==> config.mk <==
export PLATFORM = asap7
export DESIGN_NAME = uart_receiver
export DESIGN_NICKNAME = d
export VERILOG_FILES = /design/src/rtl/uart_receiver.sv
export SDC_FILE = /design/constraint.sdc
export NUM_CORES = 1
export LEC_CHECK = 0
export ABC_AREA = 1
export BUFFER_PORTS_ARGS = -buffer_cell BUFx2_ASAP7_75t_R
export CAP_MARGIN = 0
export CORE_ASPECT_RATIO = 0.6
export CORE_MARGIN = 2
export CORE_UTILIZATION = 46
export CORNER = TC
export CTS_CLUSTER_DIAMETER = 25
export DETAILED_ROUTE_END_ITERATION = 12
export PLACE_DENSITY_LB_ADDON = 0.08
export RECOVER_POWER = 100
export SETUP_SLACK_MARGIN = 5.0
export SYNTH_ARGS = -nofsm -noshare
export SYNTH_HDL_FRONTEND = slang
export SYNTH_SLANG_ARGS = --single-unit
==> constraint.sdc <==
# times in ps, capacitances in fF
create_clock -name clk -period 440 [get_ports clk]
set_input_delay 66 -clock clk [delete_from_list [all_inputs] [get_ports clk]]
set_output_delay 66 -clock clk [all_outputs]
set_load 2 [all_outputs]
==> src/rtl/uart_receiver.sv <==
// uart_receiver: 8E1 UART receive path with 16x oversampling.
// Frame: start(0), 8 data bits LSB first, even parity, stop(1).
// Optional build macro: UART_RX_MAJORITY_EN -- when defined, each bit is the
// 2-of-3 vote of the samples at tick counts 7, 8 and 9 (decision at tick 9);
// otherwise each bit is the single sample at tick count 8.
module uart_receiver #(
  parameter int CLK_HZ = 50_000_000
) (
  input  logic       clk,
  input  logic       reset,
  input  logic [2:0] baud_select,
  input  logic       Rx_EN,
  input  logic       RxD,
  output logic [7:0] Rx_DATA,
  output logic       Rx_VALID,
  output logic       Rx_PERROR,
  output logic       Rx_FERROR,
  output logic       Rx_BUSY
);

  // Slowest rate (300 baud) has the largest divisor and sizes the counter.
  localparam int DIV_MAX = (CLK_HZ + 8 * 300) / (16 * 300);
  localparam int CW      = (DIV_MAX > 1) ? $clog2(DIV_MAX) : 1;
  localparam int BAUD_TAB [8] = '{300, 1200, 4800, 9600, 19200, 38400, 57600, 115200};

  // Decision points of the per-bit tick counter. In START the counter runs
  // from the detecting tick, so the Nth tick after detection sees count N-1.
  // In the later states the counter is cleared at the start decision and
  // wraps every 16 ticks, so every bit is decided at count 15.
`ifdef UART_RX_MAJORITY_EN
  localparam logic [3:0] START_DEC = 4'd8;
`else
  localparam logic [3:0] START_DEC = 4'd7;
`endif
  localparam logic [3:0] BIT_DEC = 4'd15;

  typedef enum logic [2:0] {
    S_IDLE   = 3'd0,
    S_START  = 3'd1,
    S_DATA   = 3'd2,
    S_PARITY = 3'd3,
    S_STOP   = 3'd4
  } state_t;

  // Divisor limit table (DIV-1), rounded to nearest.
  logic [CW-1:0] lim_tab [8];
  for (genvar gi = 0; gi < 8; gi++) begin : g_lim
    assign lim_tab[gi] = CW'((CLK_HZ + 8 * BAUD_TAB[gi]) / (16 * BAUD_TAB[gi]) - 1);
  end

  logic [CW-1:0] div_lim;
  logic [CW-1:0] div_cnt_q;
  logic [2:0]    baud_q;
  logic          baud_change;
  logic          tick;

  assign div_lim     = lim_tab[baud_select];
  assign baud_change = (baud_select != baud_q);
  assign tick        = (div_cnt_q == div_lim) && !baud_change;

  // 16x tick generator; restarts from zero whenever the rate changes.
  always_ff @(posedge clk) begin
    baud_q <= baud_select;
    if (reset || baud_change || tick) begin
      div_cnt_q <= '0;
    end else begin
      div_cnt_q <= div_cnt_q + 1'b1;
    end
  end

  logic sync1_q;
  logic sync2_q;
  logic rx_s;

  // Two-flop synchronizer for the asynchronous line, idling high.
  always_ff @(posedge clk) begin
    if (reset) begin
      sync1_q <= 1'b1;
      sync2_q <= 1'b1;
    end else begin
      sync1_q <= RxD;
      sync2_q <= sync1_q;
    end
  end
  assign rx_s = sync2_q;

  state_t      state_q, state_d;
  logic        armed_q, armed_d;
  logic [3:0]  tick_cnt_q, tick_cnt_d;
  logic [2:0]  bit_idx_q, bit_idx_d;
  logic [7:0]  shift_q, shift_d;
  logic        pe_pending_q, pe_pending_d;
  logic [7:0]  data_q, data_d;
  logic        valid_q, valid_d;
  logic        perr_q, perr_d;
  logic        ferr_q, ferr_d;

  logic [3:0]  dec_cnt;
  logic        decide;
  logic        bit_val;

  assign dec_cnt = (state_q == S_START) ? START_DEC : BIT_DEC;
  assign decide  = tick && (tick_cnt_q == dec_cnt);

`ifdef UART_RX_MAJORITY_EN
  logic s_a_q;
  logic s_b_q;

  // Capture the two samples preceding the decision tick for the vote.
  always_ff @(posedge clk) begin
    if (reset) begin
      s_a_q <= 1'b1;
      s_b_q <= 1'b1;
    end else if (tick) begin
      if (tick_cnt_q == dec_cnt - 4'd2) s_a_q <= rx_s;
      if (tick_cnt_q == dec_cnt - 4'd1) s_b_q <= rx_s;
    end
  end
  assign bit_val = (s_a_q & s_b_q) | (s_a_q & rx_s) | (s_b_q & rx_s);
`else
  assign bit_val = rx_s;
`endif

  // State register plus frame datapath and registered host outputs.
  always_ff @(posedge clk) begin
    if (reset) begin
      state_q      <= S_IDLE;
      armed_q      <= 1'b0;
      tick_cnt_q   <= '0;
      bit_idx_q    <= '0;
      shift_q      <= '0;
      pe_pending_q <= 1'b0;
      data_q       <= '0;
      valid_q      <= 1'b0;
      perr_q       <= 1'b0;
      ferr_q       <= 1'b0;
    end else begin
      state_q      <= state_d;
      armed_q      <= armed_d;
      tick_cnt_q   <= tick_cnt_d;
      bit_idx_q    <= bit_idx_d;
      shift_q      <= shift_d;
      pe_pending_q <= pe_pending_d;
      data_q       <= data_d;
      valid_q      <= valid_d;
      perr_q       <= perr_d;
      ferr_q       <= ferr_d;
    end
  end

  // Next-state logic: everything advances only on ticks; disable wins.
  always_comb begin
    state_d      = state_q;
    armed_d      = armed_q;
    tick_cnt_d   = tick_cnt_q;
    bit_idx_d    = bit_idx_q;
    shift_d      = shift_q;
    pe_pending_d = pe_pending_q;
    if (!Rx_EN) begin
      state_d    = S_IDLE;
      armed_d    = 1'b0;
      tick_cnt_d = '0;
      bit_idx_d  = '0;
    end else if (tick) begin
      tick_cnt_d = tick_cnt_q + 4'd1;
      case (state_q)
        S_IDLE: begin
          tick_cnt_d = '0;
          if (!armed_q) begin
            armed_d = rx_s;
          end else if (!rx_s) begin
            state_d = S_START;
            armed_d = 1'b0;
          end
        end
        S_START: begin
          if (decide) begin
            tick_cnt_d = '0;
            if (!bit_val) begin
              state_d      = S_DATA;
              bit_idx_d    = '0;
              pe_pending_d = 1'b0;
            end else begin
              state_d = S_IDLE;
            end
          end
        end
        S_DATA: begin
          if (decide) begin
            shift_d[bit_idx_q] = bit_val;
            bit_idx_d          = bit_idx_q + 3'd1;
            if (bit_idx_q == 3'd7) state_d = S_PARITY;
          end
        end
        S_PARITY: begin
          if (decide) begin
            pe_pending_d = bit_val ^ (^shift_q);
            state_d      = S_STOP;
          end
        end
        S_STOP: begin
          if (decide) state_d = S_IDLE;
        end
        default: state_d = S_IDLE;
      endcase
    end
  end

  // Output logic: flags clear on a confirmed start, latch at the stop sample.
  always_comb begin
    data_d  = data_q;
    valid_d = 1'b0;
    perr_d  = perr_q;
    ferr_d  = ferr_q;
    if (Rx_EN && decide) begin
      if (state_q == S_START && !bit_val) begin
        perr_d = 1'b0;
        ferr_d = 1'b0;
      end
      if (state_q == S_STOP) begin
        data_d  = shift_q;
        ferr_d  = !bit_val;
        perr_d  = pe_pending_q;
        valid_d = bit_val && !pe_pending_q;
      end
    end
  end

  assign Rx_DATA   = data_q;
  assign Rx_VALID  = valid_q;
  assign Rx_PERROR = perr_q;
  assign Rx_FERROR = ferr_q;
  assign Rx_BUSY   = (state_q != S_IDLE);

endmodule

==> metrics, run 1 <==
status=finished, final reports clean; post_cts resized=0; WS Path Type=in -> reg; unrepaired setup endpoints after global routing=false; core area=111 um2; cell area after synthesis=between 50 and 60 um2; die area=around 220 um2; Mapped Avg Cell Area=between 0.1 and 0.15 um2; Max Cap Viol=0; most frequent cells in the layout=76 x INVx1, 50 x DFFHQNx1, 42 x NAND2x1, 42 x NOR2x1, 33 x AOI21x1; Post-route DRC=0; Pwr per Cell Area=approximately 4400 nW/um2; clock buffer count from CTS=5; wire length on M2=~480 um; fillers=between 500 and 600; # hold bufs at CTS=0; Vias/cell=approximately 6.5; DRT antenna net count=0; Final Hold Fails=0; CP bufs+invs=3; clock tree buffer depth=2; grt total ovfl=0; most common cell after layout, fill and taps aside=INVx1; Final Max Slew Viols=0; Antenna diodes=0; Finish-stage setup viols=0; Initial Util=between 40% and 50%; Worst-Skew Late Latency=between 60 and 70 ps; WL/cell=roughly 1.7 um; Yosys reg bits=50; fraction of layout cells with a size suffix above 1=a little over a fifth; synth warn=1; CTS H-tree depth=2; fin crit period=about 380 ps; Detail Placement HPWL=just over 700 um; 1st-pass router iterations=2; Startpoint Class=primary input; Worst Tran Pin Value=approximately 130 ps; WL M4=roughly 54 um; DR iter-0 viols=between 40 and 50; GRT Util Overall=4.97%; final setup skew=5.69 ps; first-pass GRT wire length=1.43 mm; final setup TNS=0 ps; Routed WL=between 800 and 900 um; Post-Syn Nets=434; die width=around 18 um; Power Total=approximately 0.24 mW; post-synth cell types=34; Sink Count=50; Worst Path Required=485 ps; Tightest Hold Check Type=in -> reg; sequential area share after synthesis=between 20% and 30%; largest net degree at the start of global routing=23; Worst EP arrival=423 ps; CP delay by family, top=simple AND/OR/NAND/NOR gates; final net count=roughly 450; final design utilization=about half; # rows=30; number of setup buffers added after CTS=0; CTS root buf=BUFx4; Placer Congestion=about 0.56; IO buf count=18; crit path max fanout=18; crit-path max cell delay=around 44 ps; clock transition at the registers of the reported paths=28 ps; hold_sp=baud_select[0]; Final WS setup=~63 ps; dpl ws=around 25 ps; io pins=19; worst path cell trace=BUFx2 -> INVx1 -> OAI21x1 -> INVx1 -> NAND2x1 -> XOR2x2 -> AND2x2 -> NAND2x1 -> NOR2x1 -> NAND3x2 -> OR3x1 -> AOI21x1; Leak=46.7 nW; Final Instance Area=~55 um2; asr flop ratio synth=0%; M3 Wirelength=~330 um; Post-Synthesis Cells=427; Layout area overhead=4.30%; Worst setup EP type=register; vias=around 3300; placed cell areas=54.2 um2; Slew headroom=between 50% and 60%; final period utilization=between 80% and 90%; Die Ht=between 10 and 15 um; TritonCTS clock tree=built; top achievable clock speed=about 2.6 GHz; Slowest cell on crit path=OR3x1; via count of the first global-routing pass=between 2000 and 3000; peak supply drop=around 1.2 mV; CP startpoint=baud_select[2]; RR Startpoint=div_cnt_q[1]$_SDFF_PP0_; most used flip-flop cell after synthesis=DFFHQNx1
-- metal layers --
layer	track usage [%]	up-vias	share of wire, %
M1	-	1383	-
M5	0.881	0	2.0
M2	14.3	1749	54
M3	7.47	123	37
M7	0	-	0
M6	0	0	0
M4	1.66	19	6.1
-- cells in the mapped netlist, types with 5 or more instances --
library cell  instances  share of area (%)
AND3x4                9                3.5
AO21x1                7                1.2
AND2x2               12                2.0
OR3x1                19                3.2
XOR2x2               21                6.4
NAND3x1              19                5.8
OA21x2                7                1.4
INVx2                 6               0.67
AOI21x1              33                7.3
NAND2x1              41                6.8
NOR2x1               41                6.8
AND3x1               18                3.0
NOR3x1                5                1.5
OAI21x1              28                6.2
INVx1                73                6.1
DFFHQNx1             50                 28
BUFx2                 9                1.2
-- sequential cells by signal, indices dropped and copies added, names as in the netlist --
signal / cells
div_cnt_q: 14
Rx_DATA: 8
shift_q: 8
tick_cnt_q: 4
baud_q: 3
bit_idx_q: 3
state_q: 3
Rx_FERROR: 1
Rx_PERROR: 1
Rx_VALID: 1
armed_q: 1
bit_val: 1
pe_pending_q: 1
sync1_q: 1
-- cells by family after synthesis --
family | Yosys count | share of synthesized area [%]
xor+xnor | 23 | 7.05
compound gates | 82 | 18.0
flops | 50 | 27.7
buf+inv | 93 | 10.0
simple gates | 179 | 37.2
-- worst register-to-register path: stages (launching register included) --
cell and delay [ps]:
DFFHQNx1 83, NOR2x1 28, NAND2x1 20, OR3x1 42, NOR2x1 22, INVx1 22
OR4x1 52, NOR2x1 23, NAND2x1 20, XOR2x2 36, AND2x2 19
-- cell type report --
| cell class | instances | area, um2 | area share (%) |
|---|---|---|---|
| inverter | 79 | 3.50 | 6.38 |
| tap | 60 | 1.75 | 3.19 |
| multi-input combinational | 284 | 32.3 | 59.0 |
| clock buffer | 6 | 0.627 | 1.14 |
| sequential | 50 | 14.6 | 26.6 |
| timing repair buffer | 22 | 1.65 | 3.01 |
| clock inverter | 2 | 0.394 | 0.718 |
-- final timing paths --
check	end	depth (start not counted)	slack [ps]
hold / removal	baud_q[0]$_DFF_P_	1	21
setup / recovery	Rx_DATA[6]$_SDFFE_PP0P_	12	63
setup reg to reg	div_cnt_q[12]$_SDFF_PP0_	10	67
hold reg to reg	bit_val$_SDFF_PP1_	1	45
-- where the power goes --
| part | switching, mW | internal (mW) |
|---|---|---|
| combinational | 0.0212 | 0.0117 |
| sequential | 0.000627 | 0.134 |
| clock | 0.0473 | 0.0276 |
| total | 0.0692 | 0.173 |
-- per-stage QoR --
| stage | hold slack (ps) | std cells |
|---|---|---|
| floorplan | 45.7 | 427 |
| finish | 20.6 | 503 |
| detailed placement | 46.7 | 495 |
| global placement | 46.9 | 495 |
| CTS | 18.7 | 503 |
| global route | 17.1 | 503 |
(Power assumes the default switching activity.)
==> run 2: changes to the inputs <==
Settings changed: REMOVE_ABC_BUFFERS from default to 1.
==> metrics, run 2 (synthesis gave the netlist of run 1 again) <==
WL/cell=between 1.5 and 2 um; clock transition at the registers of the reported paths=approximately 30 ps; final net count=between 400 and 500; vias=approximately 3200; Placer Congestion=between 0.5 and 0.6; fin crit period=~390 ps; die width=around 18 um; Finish-stage setup viols=0; Leak=46.9 nW; clock tree buffer depth=2; unrepaired setup endpoints after global routing=false; Worst EP arrival=approximately 440 ps; most common cell after layout, fill and taps aside=INVx1; # rows=30; FF+latch area=approximately 15 um2; Startpoint Class=primary input; Worst-Skew Late Latency=about 59 ps; Max Cap Viol=0; grt total ovfl=0; Layout area overhead=4.30%; Detail Placement HPWL=732 um; fraction of layout cells with a size suffix above 1=between 20% and 30%; Pwr per Cell Area=between 4000 and 5000 nW/um2; first-pass GRT wire length=~1.5 mm; multi-input logic area=between 30 and 40 um2; Vias/cell=~6.5; io pins=19; final setup skew=around 4.7 ps; Antenna diodes=0; CTS H-tree depth=2; most frequent cells in the layout=76 x INVx1, 50 x DFFHQNx1, 42 x NAND2x1; Sink Count=50; core area=around 110 um2; Slew headroom=between 50% and 60%; Post-route DRC=0; Worst Path Required=494 ps; via count of the first global-routing pass=slightly below 3000; number of setup buffers added after CTS=0; Final Max Slew Viols=0; Initial Util=a little under half; max reg flops=14; CTS root buf=BUFx4; # hold bufs at CTS=0; Final Hold Fails=0; Worst Tran Pin Value=about 130 ps; crit path max fanout=14; TritonCTS clock tree=built; Power Total=about 0.24 mW; Tightest Hold Check Type=in -> reg; fillers=between 500 and 600; largest net degree at the start of global routing=19; 1st-pass router iterations=3; top achievable clock speed=~2.6 GHz; Worst setup EP type=register; peak supply drop=1.58 mV; Die Ht=12.3 um; DR iter-0 viols=27; placed cell areas=between 50 and 60 um2; WS Path Type=in -> reg; Biggest register=div_cnt_q; status=finished, final reports clean; Routed WL=roughly 890 um; final setup TNS=0 ps; die area=219 um2; final period utilization=just under 90%; DRT antenna net count=0; post_cts resized=0; IO buf count=18; GRT Util Overall=5.16%; clock buffer count from CTS=5; Final Instance Area=between 50 and 60 um2
[run 2: changes by cell type in the layout (fill, tap and decap cells not counted), sizes merged]
cell / previous run / this run
CKINVDC: 1 / 0
[run 2: final timing paths]
| check | cells past startpoint | endpoint | startpoint | slack [ps] |
|---|---|---|---|---|
| setup / recovery | 13 | shift_q[3]$_SDFFE_PP0P_ | baud_select[2] | 52 |
| hold / removal | 2 | sync1_q$_SDFF_PP1_ | RxD | 25 |
| setup reg to reg | 10 | div_cnt_q[12]$_SDFF_PP0_ | div_cnt_q[1]$_SDFF_PP0_ | 80 |
| hold reg to reg | 1 | bit_val$_SDFF_PP1_ | sync1_q$_SDFF_PP1_ | 45 |
[run 2: where the power goes]
group	total (mW)	internal, mW	switching, mW
sequential	0.134	0.134	0.000598
clock	0.0769	0.0320	0.0449
combinational	0.0333	0.0117	0.0215
total	0.245	0.178	0.0670
[run 2: final cells by class]
cell class / count / area share, %
tap: 60 / 3.19
multi-input combinational: 284 / 59.3
clock inverter: 1 / 0.213
inverter: 79 / 6.38
clock buffer: 6 / 1.30
sequential: 50 / 26.6
timing repair buffer: 22 / 3.01
[run 2: layer usage]
metal	global-route usage, %	vias up	routed length [um]
M6	0	0	0
M3	7.79	110	329
M1	-	1381	-
M7	0	-	0
M4	2.05	19	70
M5	0.712	0	12
M2	14.7	1732	481
[run 2: through the flow]
step	hold WS (ps)	setup WS [ps]	util [%]	instances
after floorplan	45.7	96.5	-	413
after global placement	45.8	17.8	48.8	495
after detailed placement	46.0	18.3	48.8	495
after CTS	23.7	78.6	49.6	502
after global routing	21.5	40.8	49.3	502
final	25.3	51.9	49.3	502
[run 2: critical path, stage by stage]
cell     delay (ps)
BUFx2            45
INVx1            50
OAI21x1          22
INVx1            14
NAND2x1          20
XOR2x2           32
AND2x2           21
NAND2x1          23
INVx1            23
NAND3x1          42
NOR3x2           40
NAND3x1          24
AOI21x1          14
==> run 3: changes to the inputs <==
Settings changed: CAP_MARGIN 0 to 10, CORE_UTILIZATION 46 to 53, PLACE_DENSITY from default to 0.84, PLACE_DENSITY_LB_ADDON 0.08 to default.
==> metrics, run 3 (synthesis gave the netlist of run 1 again) <==
crit path max fanout=18; Finish-stage setup viols=0; first-pass GRT wire length=around 1.4 mm; Tightest Hold Check Type=in -> reg; WS Path Type=in -> reg; Worst setup EP type=register; WL M4=97 um; number of setup buffers added after CTS=0; Non-Filler Instances=roughly 500; Final Max Slew Viols=0; fraction of layout cells with a size suffix above 1=between 20% and 30%; WL/cell=approximately 1.7 um; DRT antenna net count=0; Leak=about 48 nW; Biggest register=div_cnt_q; M3 Wirelength=around 350 um; die width=approximately 17 um; Worst EP arrival=between 400 and 500 ps; io pins=19; clock transition at the registers of the reported paths=around 29 ps; Final Hold Fails=0; top achievable clock speed=roughly 2.7 GHz; # rows=27; most common cell after layout, fill and taps aside=INVx1; Worst Path Required=485 ps; clock network power share=39.8%; grt total ovfl=0; core area=93.3 um2; Sink Count=50; fin crit period=approximately 370 ps; final setup skew=about 4.2 ps; Post-route DRC=0; Vias/cell=roughly 6.8; cell-internal power=between 0.2 and 0.25 mW; status=finished, final reports clean; Reg power frac=48.1%; most frequent cells in the layout=74 x INVx1, 50 x DFFHQNx1, 42 x NAND2x1, 42 x NOR2x1, 33 x AOI21x1; Startpoint Class=primary input; final setup TNS=0 ps; vias=roughly 3400; Max Cap Viol=0; CTS H-tree depth=2; Routed WL=845 um; TritonCTS clock tree=built; die area=between 150 and 200 um2; Detail Placement HPWL=692 um; GRT Util Overall=roughly 5.3%; Pwr per Cell Area=slightly above 5000 nW/um2; cell count after placement=491; 1st-pass router iterations=3; fillers=around 470; wire length on M2=383 um; final period utilization=85.1%; Die Ht=around 12 um; peak supply drop=about 2.8 mV; post_cts resized=0; Placer Congestion=0.567; clock buffer count from CTS=5; via count of the first global-routing pass=around 3000; combinational fraction of design power=about an eighth; final net count=451; Layout area overhead=5.08%; Worst-Skew Late Latency=around 59 ps; switch share=about a quarter; DR iter-0 viols=~100; hold_ws=~23 ps; unrepaired setup endpoints after global routing=false; largest net degree at the start of global routing=19; Slew headroom=around three fifths; clock tree buffer depth=2; Antenna diodes=0; # hold bufs at CTS=0; IO buf count=18; max reg flops=14; switching power=between 0.06 and 0.07 mW; CTS root buf=BUFx4; Initial Util=56.3%; Worst Tran Pin Value=129 ps
==> run 3: path summary, 6_finish.rpt <==
| kind | startpoint | end | slack [ps] | cells past startpoint |
|---|---|---|---|---|
| worst max-delay path | baud_select[1] | Rx_DATA[1]$_SDFFE_PP0P_ | 65 | 11 |
| worst min-delay path | baud_select[2] | baud_q[2]$_DFF_P_ | 23 | 1 |
| worst max register to register | div_cnt_q[1]$_SDFF_PP0_ | div_cnt_q[12]$_SDFF_PP0_ | 73 | 10 |
| worst min register to register | sync1_q$_SDFF_PP1_ | bit_val$_SDFF_PP1_ | 46 | 1 |
==> run 3: area by class of cell <==
class / instances / area, um2 / area share [%]
repair buffers: 24 / 1.84 / 3.33
well taps: 54 / 1.57 / 2.85
clock buffers: 7 / 1.39 / 2.51
flip-flops and latches: 50 / 14.6 / 26.4
multi-input cells: 284 / 32.3 / 58.5
inverters: 79 / 3.53 / 6.39
==> run 3: stage by stage <==
step | area, um2 | power, mW | setup slack (ps) | util, %
global placement | 54.2 | 0.174 | 29.6 | 58.1
global route | 55.2 | 0.286 | 54.0 | 59.2
CTS | 55.6 | 0.281 | 76.7 | 59.6
detailed placement | 54.2 | 0.175 | 22.2 | 58.1
floorplan | 50.8 | 0.166 | 96.5 | -
finish | 55.2 | 0.279 | 65.4 | 59.2
==> run 3: per-layer routing <==
| metal | vias to the layer above | track usage [%] | part of all wire [%] |
|---|---|---|---|
| M1 | 1385 | - | - |
| M2 | 1779 | 14.1 | 45 |
| M3 | 184 | 8.95 | 42 |
| M4 | 19 | 1.91 | 11 |
| M5 | 0 | 0.752 | 1.4 |
| M6 | 0 | 0 | 0 |
| M7 | - | 0 | 0 |
==> run 3: worst max-delay path: stages <==
cell and delay, ps:
BUFx2 40, NOR2x1 42, XOR2x1 39, XOR2x2 44
NAND2x1 12, NOR2x1 16, NAND2x2 13, NOR2x1 35
NAND3x2 44, OR3x1 44, AOI21x1 13
==> run 3: power by group through the flow <==
stage | Sequential (mW) | Combinational, mW | Clock, mW
floorplan | 0.140 | 0.0259 | 0
global placement | 0.140 | 0.0341 | 0
detailed placement | 0.140 | 0.0343 | 0
CTS | 0.134 | 0.0344 | 0.112
global route | 0.134 | 0.0351 | 0.116
finish | 0.134 | 0.0337 | 0.111
